===== config.mk =====
export PLATFORM = ihp-sg13g2
export DESIGN_NAME = fifo_reader
export DESIGN_NICKNAME = d
export VERILOG_FILES = /design/src/rtl/fifo_pkg.sv /design/src/rtl/fifo_rd_skid.sv /design/src/rtl/fifo_reader.sv
export SDC_FILE = /design/constraint.sdc
export NUM_CORES = 1
export LEC_CHECK = 0
export BUFFER_PORTS_ARGS = -buffer_cell sg13g2_buf_2
export CORE_MARGIN = 30
export CORE_UTILIZATION = 51
export CTS_CLUSTER_DIAMETER = 50
export DETAILED_ROUTE_END_ITERATION = 10
export PLACE_DENSITY = 0.83
export SETUP_SLACK_MARGIN = 0.15
export SLEW_MARGIN = 20
export SYNTH_ARGS = -nofsm -noshare
export SYNTH_HDL_FRONTEND = slang
export SYNTH_SLANG_ARGS = --single-unit

===== constraint.sdc =====
create_clock -name Clk -period 1.25 [get_ports Clk]
set_input_delay 0.0625 -clock Clk [delete_from_list [all_inputs] [get_ports Clk]]
set_output_delay 0.0625 -clock Clk [all_outputs]
set_load 0.05 [all_outputs]

===== src/rtl/fifo_pkg.sv =====
// Shared types and default widths for the replay FIFO and its read/write engines.
// Used by fifo_reader (optional feature macro: FIFO_RD_PARITY_EN).
package fifo_pkg;

    localparam int unsigned DATA_W = 16;
    localparam int unsigned CNT_W  = 8;

    typedef enum logic [1:0] {
        IDLE  = 2'd0,
        RUN   = 2'd1,
        DRAIN = 2'd2,
        DONE  = 2'd3
    } rd_state_t;

endpackage


===== src/rtl/fifo_rd_skid.sv =====
// Two-entry skid buffer ordered by capture; head is the oldest word.
// Entry width is set by the parent (data plus an optional parity bit).
module fifo_rd_skid #(
    parameter int unsigned W = 16
) (
    input  logic         clk,
    input  logic         rst_n,
    input  logic         push,
    input  logic [W-1:0] push_data,
    input  logic         pop,
    output logic [1:0]   cnt,
    output logic [W-1:0] head,
    output logic         valid
);

    logic [W-1:0] entry0;
    logic [W-1:0] entry1;
    logic [1:0]   cnt_q;

    // A simultaneous push and pop leaves the count unchanged.
    always_ff @(posedge clk or negedge rst_n) begin
        if (!rst_n) begin
            entry0 <= '0;
            entry1 <= '0;
            cnt_q  <= 2'd0;
        end else begin
            case ({push, pop})
                2'b10: begin
                    if (cnt_q == 2'd0) begin
                        entry0 <= push_data;
                    end else if (cnt_q == 2'd1) begin
                        entry1 <= push_data;
                    end
                    if (cnt_q != 2'd2) begin
                        cnt_q <= cnt_q + 2'd1;
                    end
                end
                2'b01: begin
                    entry0 <= entry1;
                    if (cnt_q != 2'd0) begin
                        cnt_q <= cnt_q - 2'd1;
                    end
                end
                2'b11: begin
                    if (cnt_q == 2'd2) begin
                        entry0 <= entry1;
                        entry1 <= push_data;
                    end else begin
                        entry0 <= push_data;
                    end
                end
                default: ;
            endcase
        end
    end

    assign cnt   = cnt_q;
    assign head  = entry0;
    assign valid = (cnt_q != 2'd0);

endmodule


===== src/rtl/fifo_reader.sv =====
// Read-side engine for the replay FIFO: issues RD, absorbs the 1-cycle read latency
// in a skid buffer and re-presents words on a valid/ready stream. Macro: FIFO_RD_PARITY_EN.
module fifo_reader #(
    parameter int unsigned DATA_W = fifo_pkg::DATA_W,
    parameter int unsigned CNT_W  = fifo_pkg::CNT_W
) (
    input  logic              Clk,
    input  logic              Rst_n,
    input  logic              EN,
    input  logic              start,
    input  logic [CNT_W-1:0]  burst_len,
    input  logic              EMPTY,
    input  logic [DATA_W-1:0] dataOut,
    output logic              RD,
    output logic [DATA_W-1:0] m_data,
    output logic              m_valid,
    input  logic              m_ready,
    output logic              busy,
    output logic              done,
`ifdef FIFO_RD_PARITY_EN
    output logic              m_parity,
`endif
    output logic [CNT_W-1:0]  word_cnt
);

    import fifo_pkg::*;

`ifdef FIFO_RD_PARITY_EN
    localparam int unsigned SKID_W = DATA_W + 1;
`else
    localparam int unsigned SKID_W = DATA_W;
`endif

    rd_state_t         state;
    rd_state_t         next_state;
    logic [CNT_W-1:0]  len_q;
    logic [CNT_W-1:0]  issued_q;
    logic [CNT_W-1:0]  word_cnt_q;
    logic              inflight_q;
    logic              busy_q;
    logic              done_q;
    logic              pop;
    logic [2:0]        occupancy;
    logic [1:0]        skid_cnt;
    logic [SKID_W-1:0] skid_push_data;
    logic [SKID_W-1:0] skid_head;

`ifdef FIFO_RD_PARITY_EN
    assign skid_push_data = {^dataOut, dataOut};
    assign m_parity       = skid_head[DATA_W];
`else
    assign skid_push_data = dataOut;
`endif

    fifo_rd_skid #(
        .W (SKID_W)
    ) u_skid (
        .clk       (Clk),
        .rst_n     (Rst_n),
        .push      (inflight_q),
        .push_data (skid_push_data),
        .pop       (pop),
        .cnt       (skid_cnt),
        .head      (skid_head),
        .valid     (m_valid)
    );

    assign m_data = skid_head[DATA_W-1:0];

    always_ff @(posedge Clk or negedge Rst_n) begin
        if (!Rst_n) begin
            state <= IDLE;
        end else begin
            state <= next_state;
        end
    end

    always_comb begin
        next_state = state;
        case (state)
            IDLE:  if (start) next_state = RUN;
            RUN:   if ((len_q != '0 && issued_q == len_q) || (len_q == '0 && EMPTY))
                       next_state = DRAIN;
            DRAIN: if (!inflight_q && skid_cnt == 2'd0) next_state = DONE;
            DONE:  next_state = IDLE;
            default: next_state = IDLE;
        endcase
    end

    // A word leaving the skid this cycle frees a slot, keeping RD high back-to-back.
    always_comb begin
        pop       = m_valid && m_ready;
        occupancy = 3'(skid_cnt) + 3'(inflight_q) - 3'(pop);
        RD        = (state == RUN) && EN && !EMPTY && (occupancy < 3'd2)
                    && (len_q == '0 || issued_q < len_q);
    end

    always_ff @(posedge Clk or negedge Rst_n) begin
        if (!Rst_n) begin
            len_q      <= '0;
            issued_q   <= '0;
            word_cnt_q <= '0;
            inflight_q <= 1'b0;
            busy_q     <= 1'b0;
            done_q     <= 1'b0;
        end else begin
            inflight_q <= RD;
            busy_q     <= (next_state == RUN) || (next_state == DRAIN);
            done_q     <= (next_state == DONE);
            if (state == IDLE && start) begin
                len_q      <= burst_len;
                issued_q   <= '0;
                word_cnt_q <= '0;
            end else begin
                if (RD)  issued_q   <= issued_q + CNT_W'(1);
                if (pop) word_cnt_q <= word_cnt_q + CNT_W'(1);
            end
        end
    end

    assign busy     = busy_q;
    assign done     = done_q;
    assign word_cnt = word_cnt_q;

endmodule

==> Word-level counts from Yosys, hierarchy flattened <==
Index checks and enable logic that the tools add are counted.
{ "word_totals": {"word_cells": 82, "ff_bits": 63, "in_bits": 30} }
{ "classes": {"order_cmp": 2, "n_eq_ne": 19, "n_reduce_logical": 27, "muxes": 18, "addsub": 6} }
{ "op_table": {"columns": ["op", "count"], "rows": [
  ["16-bit 2-to-1 mux", 5],
  ["16-bit case mux with 3 select lines", 1],
  ["8-bit 2-to-1 mux", 4],
  ["16-bit case mux with 2 select lines", 1],
  ["8-bit by 1-bit adder with 8-bit output (second input constant)", 2],
  ["2-bit == test (second input constant)", 7],
  ["2-bit 2-to-1 mux", 5],
  ["2-bit nonzero test", 5],
  ["1-bit logical AND", 9],
  ["2-bit by 1-bit == test with 1-bit output (second input constant)", 4],
  ["8-bit == test", 1],
  ["8-bit logical NOT", 1],
  ["8-bit less-than comparator", 1],
  ["2-bit by 1-bit inequality test with 1-bit output (second input constant)", 4],
  ["2-bit case mux with 4 select lines", 1],
  ["8-bit nonzero test", 1],
  ["2-bit inequality test (second input constant)", 3],
  ["2-bit logical NOT", 2],
  ["2-bit case mux with 2 select lines", 1],
  ["4-bit AND reduction", 1],
  ["2-bit by 1-bit adder with 3-bit output", 1],
  ["1-bit logical OR", 3],
  ["3-bit by 2-bit less-than comparator with 1-bit output (second input constant)", 1],
  ["3-bit AND reduction", 1],
  ["6 further kinds", 7]
]} }

==> Longest topological paths before layout <==
Gate-level depths: netlist (run 1).
{ "depth": {"ltp_word": 8, "depth_mapped": 10, "ltp_nobuf": 7} }

==> Hierarchy <==
From an unflattened synthesis (run 1), not the netlist that was laid out.
{ "hier_totals": {"hier_cells": 394, "hier_area_um2": 6758.6} }
{ "by_module_without_submodules": {"columns": ["mod", "seq_area_each_um2", "n_inst", "cells_each", "area_per_inst_um2"], "rows": [
  ["fifo_rd_skid", 1665.6, 1, 219, 3768.5],
  ["fifo_reader", 1420.7, 1, 175, 2990.1]
]} }

==> Worst setup path after synthesis (run 1) <==
Ideal clock, no wire load.
{ "synth_timing": {"path_type": "flip-flop to flip-flop", "from": "register u_skid.cnt_q[1], in the netlist u_skid.cnt[1]", "to": "register u_skid.entry0[10], in the netlist u_skid.head[10]", "slack_ps": 18, "arrival_time_ps": 1108, "period_less_slack_ps": 1232, "setup_time_ps": 124, "stages_incl_launch_ff": 8, "path_cell_list": "dfrbpq_1 inv_1 nand2_1 o21ai_1 buf_1 buf_1 nor2_1 a21oi_1"} }
{ "synth_via": {"elab_chain_len": 5, "word_cells_on_any_way": 12, "classes_between": "eq/ne: 5; mux: 2; reduce/logical: 5"} }
{ "synth_rtl": {"columns": ["item", "line_no", "rtl"], "rows": [
  ["from (decl)", "fifo_rd_skid.sv:18", "logic [1:0] cnt_q;"],
  ["from (signal assigned)", "fifo_rd_skid.sv:35", "cnt_q <= cnt_q + 2'd1;"],
  ["from (signal assigned)", "fifo_rd_skid.sv:41", "cnt_q <= cnt_q - 2'd1;"],
  ["2-bit nonzero test (*)", "fifo_rd_skid.sv:59", "assign valid = (cnt_q != 2'd0);"],
  ["named net m_valid", "fifo_reader.sv:16", "output logic m_valid,"],
  ["1-bit logical AND (*)", "fifo_reader.sv:92", "pop = m_valid && m_ready;"],
  ["2-bit == test / 2-bit by 1-bit == test with 1-bit output (equally long branches)", "fifo_rd_skid.sv:27", "case ({push, pop})"],
  ["2-bit by 1-bit inequality test with 1-bit output (no line) / 3-bit nonzero test (equally long branches)", null, null],
  ["2-bit AND reduction (no line)", null, null],
  ["to (signal assigned)", "fifo_rd_skid.sv:30", "entry0 <= push_data;"],
  ["to (signal assigned)", "fifo_rd_skid.sv:39", "entry0 <= entry1;"],
  ["to (signal assigned)", "fifo_rd_skid.sv:46", "entry0 <= entry1;"],
  ["to (decl)", "fifo_rd_skid.sv:16", "logic [W-1:0] entry0;"]
]} }
The timed path passes the listed nets; every way through them passes the cells marked *.
A chain may end at the register's enable or synchronous reset.

==> Final worst setup path (run 1) <==
{ "layout_timing": {"from": "register issued_q[5]", "to": "register issued_q[2]"} }
{ "layout_via": {"elab_chain_len": 4} }
{ "layout_rtl": {"columns": ["item", "line_no", "rtl"], "rows": [
  ["from (decl)", "fifo_reader.sv:37", "logic [CNT_W-1:0] issued_q;"],
  ["from (signal assigned)", "fifo_reader.sv:115", "if (RD) issued_q <= issued_q + CNT_W'(1);"],
  ["8-bit less-than comparator", "fifo_reader.sv:95", "&& (len_q == '0 || issued_q < len_q);"],
  ["1-bit logical OR", "fifo_reader.sv:95", null],
  ["1-bit logical AND", "fifo_reader.sv:95", null],
  ["2-bit nonzero test (no line)", null, null]
]} }
Every way passes these cells.

==> results.py, run 1 <==
metrics = {
    "route": {
        "metal3WireLength_um": 4880,
        "ant_nets": 0,
        "dr_wl_metal4_um": 645,
        "vias": 2837,
        "wire_per_inst_um": 28.2,
        "drt_first_pass_iters": 4,
        "wirelength_um": 13400,
        "wirelength_metal2_um": 7890,
        "drtIter0Drc": 147,
        "viasPerCell": 5.96,
        "drc": 0,
    },
    "worst_hold_path": {
        "hp-class": "in2reg",
    },
    "sta": {
        "timing.hold.ws_ns": 0.0412,
        "final_max_slew_viol_count": 0,
        "skew_ns": 0.00535,
        "fin_ws_ns": -0.108,
        "final_hold_viol_count": 0,
        "rsz0062_at_grt": "yes",
        "timing.final.crit_share_pct": 109,
        "setup_viol": 9,
        "drv_fanout": 1,
        "setup_tns_ns": -0.735,
        "worst_pin_slew_ns": 0.243,
        "clock.fmax_ghz": 0.736,
        "fin_crit_ns": 1.36,
        "relSlewSlack_pct": 90.3,
    },
    "synth": {
        "syn_inst": 302,
        "yosysWarningCount": 1,
        "synth_cell_types": 33,
        "synth.cell_area_um2": 5650,
        "ys_ff_latch": 63,
        "ys_seq_area_share_pct": 54.6,
        "synth_area_per_cell_um2": 18.7,
        "syn_nets": 332,
    },
    "placed_design": {
        "place.gp.congestion": 0.533,
        "placed_cell_area_um2": 6340,
        "placed_cells": 385,
        "dpl.hpwl_um": 8330,
        "place.port_buffers": 57,
    },
    "power_and_ir_drop": {
        "power.leakage_nw": 247,
        "ir_worst_vdd_mv": 12.5,
        "powerDensity_nw_per_um2": 1140,
    },
    "grt": {
        "antenna_found_initial": 0,
        "grt_pass1_wl_um": 19300,
        "grt_start_max_net_pins": 17,
        "globalRouteOverflowTotal": 0,
        "grt_pass1_vias": 2756,
        "grtUsageTotal_pct": 6.52,
    },
    "critical_path": {
        "crit_path_max_fanout": 7,
        "slowest_delay_ns": 0.21,
        "required_ns": 1.46,
        "r2r_slack_ns": -0.11,
        "start_kind": "register",
        "crit_chain": "xnor2_1 > nand4_1 > or3_1 > a21o_2 > buf_2 > buf_8 > buf_8 > buf_2 > o21ai_1 > o21ai_1",
        "crit_path_end_kind": "register",
        "cpMaxStageDelayCell": "dfrbpq_2",
        "worstSetupPathType": "reg2reg",
        "crit_arrival_ns": 1.56,
    },
    "finish": {
        "drive_gt1_share_pct": 34.7,
        "layout_commonest_cell": "buf_2",
        "finish.utilization_pct": 73.8,
        "fill_cells": 442,
        "final_area_um2": 7880,
        "antenna_cells": 0,
        "final_cell_mix": "buf_2 (68), buf_1 (59), dfrbpq_1 (47), buf_8 (29), mux2_1 (28)",
        "synthToLayoutAreaGrowth_pct": 39.5,
        "finalNonFillerCells": 476,
        "nets": 494,
    },
    "clocking": {
        "clk_latency_ns": 0.33,
        "clock_sinks": 63,
        "root_buffer": "buf_4",
        "cts_buffers": 17,
        "htree_levels": 4,
        "clk_pin_slew_ns": 0.03,
        "cts_tree": "done",
        "clockBufferDepth": 2,
    },
    "floorplanning": {
        "die_h_um": 165,
        "rows": 27,
        "coreArea_um2": 10700,
        "die-area_um2": 27300,
        "ios": 58,
        "nWellTaps": 0,
        "start_util_pct": 52.9,
        "die_w_um": 165,
    },
    "run": {
        "max_cap_violations": 0,
    },
    "outcome": {
        "outcome": "complete, but fails checks",
        "violations": "max-fanout violations, negative setup slack",
    },
}
==> worst max-delay path: cells and delay by family (launching register included) <==
family / cells / cell delay, ns
XOR/XNOR: 1 / 0.10
flip-flops: 1 / 0.21
AO/OA/AOI/OAI: 3 / 0.28
AND/OR/NAND/NOR: 2 / 0.33
buffers and inverters: 4 / 0.32
==> where the power goes <==
| group | switching (mW) | total (mW) | internal [mW] |
|---|---|---|---|
| registers | 0.401 | 4.26 | 3.86 |
| logic | 1.70 | 3.05 | 1.36 |
| clock network | 0.608 | 1.69 | 1.08 |
==> cell type report <==
class	count	area (um^2)	area share (%)
inverters	12	67.1	0.852
clock inverters	1	5.44	0.0691
multi-input cells	212	2450	31.1
clock buffers	30	486	6.17
flip-flops and latches	63	3120	39.5
repair buffers	158	1750	22.2
==> repair_timing <==
item,in CTS,in global routing
hold endpoints to repair,42,0
setup endpoints to repair,35,51
pin swaps,25,14
setup buffers,22,13
gates resized for setup,46,29
hold buffers,25,0
==> kinds of logic (layout without fill, tap and decap cells) <==
group                  Yosys count  in the layout  synth area share, %
AO/OA/AOI/OAI                   52             52                 9.06
flip-flops                      63             63                 54.6
multiplexers                    31             31                 10.1
AND/OR/NAND/NOR                114            114                 17.7
XOR/XNOR                        15             15                 3.85
buffers and inverters           27            201                 4.66
==> synth_stat cells, drive strengths merged <==
cell type,number,area (um^2)
and2,9,83.5
nor4,4,54.4
xnor2,10,145
and3,1,12.7
xor2,5,72.6
a22oi,1,10.8
mux2,31,568
nand2b,8,78.0
nand2,12,87.1
dfrbpq,63,3090
nor2b,23,209
inv,12,65.3
or3,1,12.7
o21ai,10,90.7
nor3,6,61.7
a21oi,36,337
nand4,4,43.5
a221oi,4,58.1
nor2,34,247
a21o,1,14.5
buf,15,198
nand3b,1,12.7
or2,3,27.2
nand3,8,72.6
==> sequential cells by signal, summed over array words and instances (netlist names) <==
| register | cells |
|---|---|
| issued_q | 8 |
| len_q | 8 |
| word_cnt | 8 |
| u_skid.head | 16 |
| state | 2 |
| done | 1 |
| u_skid.entry1 | 16 |
| u_skid.cnt | 2 |
| inflight_q | 1 |
| busy | 1 |
==> per-stage QoR <==
stage / worst slack, ns / total power [mW]
6_report: -0.108 / 9.01
5_1_grt: -0.215 / 9.38
4_1_cts: -0.111 / 8.68
3_5_place_dp: -0.0601 / 6.59
3_3_place_gp: -0.00100 / 6.49
2_1_floorplan: 0.0644 / 5.89
==> path summary, 6_finish.rpt <==
kind / from / end / depth (start not counted)
max in group asynchronous: Rst_n / u_skid.entry1[4] / 3
setup reg to reg: issued_q[5] / issued_q[2] / 10
hold / removal: m_ready / u_skid.cnt[0] / 4
min in group asynchronous: Rst_n / issued_q[7] / 2
hold reg to reg: u_skid.head[11] / u_skid.head[11] / 2
setup / recovery: issued_q[5] / issued_q[2] / 10
==> layer usage <==
metal	GRT usage, %	part of all wire, %	vias up
Metal1	-	-	1416
Metal2	18.2	59	1315
Metal3	8.67	36	102
Metal4	0.437	4.8	4
Metal5	0	0.037	-
(Power assumes the default switching activity.)
==> run 2: changes to the inputs <==
--- a/config.mk
+++ b/config.mk
@@ -7,5 +7,5 @@
 export LEC_CHECK = 0
 export BUFFER_PORTS_ARGS = -buffer_cell sg13g2_buf_2
-export CORE_MARGIN = 30
+export CORE_MARGIN = 22
 export CORE_UTILIZATION = 51
 export CTS_CLUSTER_DIAMETER = 50
==> constraint.sdc (replaced) <==
create_clock -name Clk -period 1.25 [get_ports Clk]
set_input_delay 0.0625 -clock Clk [delete_from_list [all_inputs] [get_ports Clk]]
set_output_delay 0.0625 -clock Clk [all_outputs]
set_load 0.005 [all_outputs]
==> run 2 against run 1 <==
The flow still finishes with violations (max-fanout violations, negative setup slack). Wire length rose by 1.5%. Highest routed layer is now Metal4. Flip-flop and latch count did not move. Global-route usage rose by 0.82 points. Largest cell class unchanged. Via count rose by 4.0%. Critical endpoint is now RD. First-iteration DRC count rose by 39%. Non-clock buffer count rose by 12.
==> results.py, run 2 (same netlist as run 1, synthesis figures left out) <==
metrics = {
    "sta": {
        "skew_ns": 0.00790,
        "setup_viol": 8,
        "clock.fmax_ghz": 0.744,
        "setup_tns_ns": -0.473,
        "fin_ws_ns": -0.0945,
        "relSlewSlack_pct": 90.0,
        "fin_crit_ns": 1.34,
        "final_max_slew_viol_count": 0,
        "timing.final.crit_share_pct": 108,
        "worst_pin_slew_ns": 0.250,
        "timing.hold.ws_ns": 0.0369,
        "drv_fanout": 1,
        "rsz0062_at_grt": "yes",
        "final_hold_viol_count": 0,
    },
    "power_and_ir_drop": {
        "p_sw_share_pct": 25.9,
        "internal_power_mw": 6.50,
        "switchingPower_mw": 2.28,
        "power_frac_comb_pct": 32.0,
        "clkPwrFrac_pct": 19.3,
        "power.leakage_nw": 244,
        "p_seq_share_pct": 48.7,
        "powerDensity_nw_per_um2": 1080,
        "ir_worst_vdd_mv": 8.54,
    },
    "clocking": {
        "root_buffer": "buf_4",
        "clk_latency_ns": 0.33,
        "clk_pin_slew_ns": 0.03,
        "htree_levels": 4,
        "clockBufferDepth": 2,
        "cts_buffers": 17,
        "clock_sinks": 63,
        "cts_tree": "done",
    },
    "grt": {
        "grt_pass1_vias": 2769,
        "grtUsageTotal_pct": 7.34,
        "grt_start_max_net_pins": 17,
        "grt_pass1_wl_um": 18100,
        "globalRouteOverflowTotal": 0,
        "antenna_found_initial": 0,
    },
    "finish": {
        "final_cell_mix": "buf_2 (74), buf_1 (67), dfrbpq_1 (48), mux2_1 (28), dlygate4sd3_1 (26)",
        "synthToLayoutAreaGrowth_pct": 44.2,
        "nets": 506,
        "drive_gt1_share_pct": 37.8,
        "final_area_um2": 8140,
        "antenna_cells": 0,
        "multi_input_area_um2": 2530,
        "seq_area_um2": 3110,
        "layout_commonest_cell": "buf_2",
        "fill_cells": 411,
    },
    "route": {
        "wirelength_um": 13600,
        "wire_per_inst_um": 28.0,
        "drtIter0Drc": 204,
        "drc": 0,
        "vias": 2950,
        "viasPerCell": 6.06,
        "ant_nets": 0,
        "drt_first_pass_iters": 4,
    },
    "run": {
        "max_cap_violations": 0,
    },
    "floorplanning": {
        "start_util_pct": 52.6,
        "die_w_um": 149,
        "coreArea_um2": 10700,
        "die_h_um": 149,
        "die-area_um2": 22300,
        "ios": 58,
        "rows": 27,
        "nWellTaps": 0,
    },
    "worst_hold_path": {
        "min_to": "u_skid.cnt[0]",
        "holdPathStages": 4,
        "min_from": "m_ready",
        "hp-class": "in2reg",
    },
    "placed_design": {
        "place.gp.congestion": 0.516,
        "dpl.hpwl_um": 8030,
        "placed_cell_area_um2": 6400,
        "place.port_buffers": 57,
    },
    "critical_path": {
        "r2r_end": "issued_q[5]",
        "startpoint": "len_q[4]",
        "reg2reg_depth": 9,
        "start_kind": "register",
        "r2r_slack_ns": -0.09,
        "crit_path_max_fanout": 4,
        "worstSetupPathType": "reg2out",
        "required_ns": 1.19,
        "crit_arrival_ns": 1.28,
        "reg2reg_from": "len_q[4]",
        "crit_path_end_kind": "output port",
    },
    "outcome": {
        "outcome": "complete, but fails checks",
        "violations": "max-fanout violations, negative setup slack",
    },
}
==> run 2: routing by layer <==
metal	track usage, %	vias up	wire, um
Metal5	0	-	0
Metal1	-	1447	-
Metal2	20.3	1406	8120
Metal3	10.3	97	4870
Metal4	0.0422	0	634
==> run 2: worst max-delay path, stage by stage, from the launching register on <==
cell and delay [ns]:
dfrbpq_2 0.20, nand2b_1 0.10, a221oi_1 0.17, and2_1 0.14
nor4_2 0.04, a21o_2 0.15, buf_1 0.07, buf_2 0.07
==> run 2: how the worst max path moves through the flow <==
stage,to,slack (ns),depth (start not counted)
after floorplan,issued_q[5],0.07,8
after global placement,issued_q[5],0.02,7
after detailed placement,issued_q[5],-0.03,7
after CTS,RD,-0.07,6
after global routing,RD,-0.17,7
final,RD,-0.09,7
==> run 2: area by class of cell <==
class | count | area share (%)
Clock buffer | 29 | 5.88
Clock inverter | 1 | 0.0668
Timing Repair Buffer | 170 | 23.9
Sequential cell | 63 | 38.2
Inverter | 12 | 0.802
Multi-Input combinational cell | 212 | 31.1
==> run 2: what timing repair did <==
action	in CTS	in global routing
hold buffers	26	0
setup endpoints to repair	26	46
pin swaps	12	17
setup buffers	19	16
hold endpoints to repair	40	0
resized for setup	15	93
==> run 2: power by group through the flow <==
stage	clock, mW	sequential, mW	combinational [mW]
floorplan	0	4.15	1.18
global placement	0	4.18	1.74
detailed placement	0	4.22	1.79
CTS	1.68	4.19	2.00
global route	1.81	4.33	3.01
finish	1.69	4.28	2.81
==> run 2: stage by stage <==
step	instances	power, mW	setup WS (ns)	util (%)
after global routing	487	9.15	-0.173	75.9
final	487	8.78	-0.0945	75.9
after detailed placement	396	6.01	-0.0333	59.6
after floorplan	302	5.33	0.0658	-
after CTS	471	7.87	-0.0658	69.9
after global placement	396	5.92	0.0229	59.6
==> run 3: changes to the inputs <==
- CELL_PAD_IN_SITES_DETAIL_PLACEMENT: unset -> 1
- CELL_PAD_IN_SITES_GLOBAL_PLACEMENT: unset -> 2
- CORE_UTILIZATION: 51 -> 34
- PLACE_DENSITY: 0.83 -> 0.81
==> run 3 against run 2 <==
The run still ends with max-fanout violations, negative setup slack unresolved. Via count is 5.4% lower. Cell count is 1.4% higher. Fmax is 1.7% lower. First-iteration DRC count is 70% lower. Die area is 34% higher. Count of clock-buffer cells in the layout is 2 higher. Worst setup slack worse by 0.024 ns. Combinational power is 12% lower. Clock skew is 0.0030 ns lower. Critical endpoint unchanged.
==> results.py, run 3 (same netlist as run 1, synthesis figures left out) <==
metrics = {
    "finish": {
        "synthToLayoutAreaGrowth_pct": 41.3,
        "final_area_um2": 7980,
        "nets": 511,
        "final_cell_mix": "buf_1 (75), buf_2 (72), dfrbpq_1 (51), mux2_1 (28), buf_8 (27)",
        "layout_commonest_cell": "buf_1",
        "fill_cells": 1066,
        "seq_area_um2": 3110,
        "drive_gt1_share_pct": 32.6,
        "antenna_cells": 0,
        "multi_input_area_um2": 2460,
    },
    "route": {
        "drc": 0,
        "wire_per_inst_um": 26.1,
        "viasPerCell": 5.65,
        "wirelength_um": 12900,
        "vias": 2790,
        "drtIter0Drc": 62,
        "ant_nets": 0,
        "drt_first_pass_iters": 4,
    },
    "sta": {
        "rsz0062_at_grt": "yes",
        "fin_crit_ns": 1.37,
        "clock.fmax_ghz": 0.731,
        "fin_ws_ns": -0.118,
        "timing.final.crit_share_pct": 109,
        "final_hold_viol_count": 0,
        "setup_viol": 8,
        "drv_fanout": 1,
        "setup_tns_ns": -0.494,
        "worst_pin_slew_ns": 0.251,
        "final_max_slew_viol_count": 0,
        "skew_ns": 0.00491,
        "relSlewSlack_pct": 90.0,
    },
    "clocking": {
        "clk_latency_ns": 0.33,
        "clk_pin_slew_ns": 0.03,
        "cts_tree": "done",
        "cts_buffers": 17,
        "clock_sinks": 63,
        "clockBufferDepth": 2,
        "htree_levels": 4,
        "root_buffer": "buf_4",
    },
    "placed_design": {
        "place.port_buffers": 57,
        "place.gp.congestion": 0.519,
        "placed_cell_area_um2": 6460,
        "dpl.hpwl_um": 8940,
        "pre_cts_slack_ns": -0.0623,
    },
    "worst_hold_path": {
        "hp-class": "in2reg",
    },
    "floorplanning": {
        "coreArea_um2": 16000,
        "die_w_um": 173,
        "die_h_um": 173,
        "die-area_um2": 29900,
        "start_util_pct": 35.2,
        "ios": 58,
        "rows": 33,
        "nWellTaps": 0,
    },
    "grt": {
        "grtUsageTotal_pct": 5.89,
        "antenna_found_initial": 0,
        "grt_pass1_vias": 2984,
        "grt_start_max_net_pins": 17,
        "grt_pass1_wl_um": 20000,
        "globalRouteOverflowTotal": 0,
    },
    "critical_path": {
        "start_kind": "register",
        "worstSetupPathType": "reg2out",
        "required_ns": 1.19,
        "crit_path_max_fanout": 4,
        "crit_arrival_ns": 1.31,
        "crit_path_end_kind": "output port",
    },
    "outcome": {
        "outcome": "complete, but fails checks",
        "violations": "max-fanout violations, negative setup slack",
    },
    "power_and_ir_drop": {
        "p_total_mw": 8.41,
        "ir_worst_vdd_mv": 17.0,
        "powerDensity_nw_per_um2": 1050,
        "power.leakage_nw": 522,
    },
    "run": {
        "max_cap_violations": 0,
    },
}
==> run 3: cell types whose count changed in the layout (fill, tap and decap cells not counted), sizes merged <==
cell  change
buf       +7
==> run 3: per-layer routing <==
metal   vias to the layer above  wire [um]  track usage, %
Metal1                     1455          -               -
Metal2                     1311       7400            15.4
Metal3                       24       5350            8.92
Metal4                        0        149               0
Metal5                        -          0               0
==> run 3: area by class of cell <==
class | instances | area share [%]
inverters | 12 | 0.841
clock inverters | 1 | 0.0682
multi-input cells | 212 | 30.8
repair buffers | 175 | 23.2
clock buffers | 31 | 6.18
flip-flops and latches | 63 | 38.9
==> run 3: worst paths after layout <==
path,start,end,slack (ns),cells after the start
max reg2reg,len_q[4],issued_q[5],-0.10,8
min reg2reg,u_skid.head[11],u_skid.head[11],0.29,2
min,m_ready,u_skid.cnt[0],0.02,4
max,len_q[4],RD,-0.12,6
max in group asynchronous,Rst_n,word_cnt[2],0.46,4
min in group asynchronous,Rst_n,issued_q[2],0.35,2
==> run 3: timing repair <==
action	4_1_cts	5_1_grt
pin swaps	15	20
setup endpoints to repair	28	54
hold endpoints to repair	42	0
gates cloned	0	0
hold buffers	26	0
setup buffers	17	17
gates resized for setup	14	59
==> run 3: stage by stage <==
stage               util, %  hold slack, ns  cells
floorplan                 -           0.160    302
global placement       40.3           0.253    402
detailed placement     40.3           0.254    402
CTS                    47.2          0.0133    477
global route           49.8          0.0395    494
finish                 49.8          0.0172    494
==> run 3: report_power, final <==
group / internal, mW / total (mW) / switching (mW)
clock network: 1.09 / 1.72 / 0.631
registers: 3.85 / 4.20 / 0.352
logic: 1.37 / 2.48 / 1.11
total: 6.31 / 8.41 / 2.09
==> run 3: critical path, cell delays in order, from the launching register on <==
cell      delay (ns)
dfrbpq_2        0.21
xnor2_1         0.10
nand4_1         0.16
or3_1           0.19
a21o_2          0.16
buf_8           0.09
buf_8           0.07
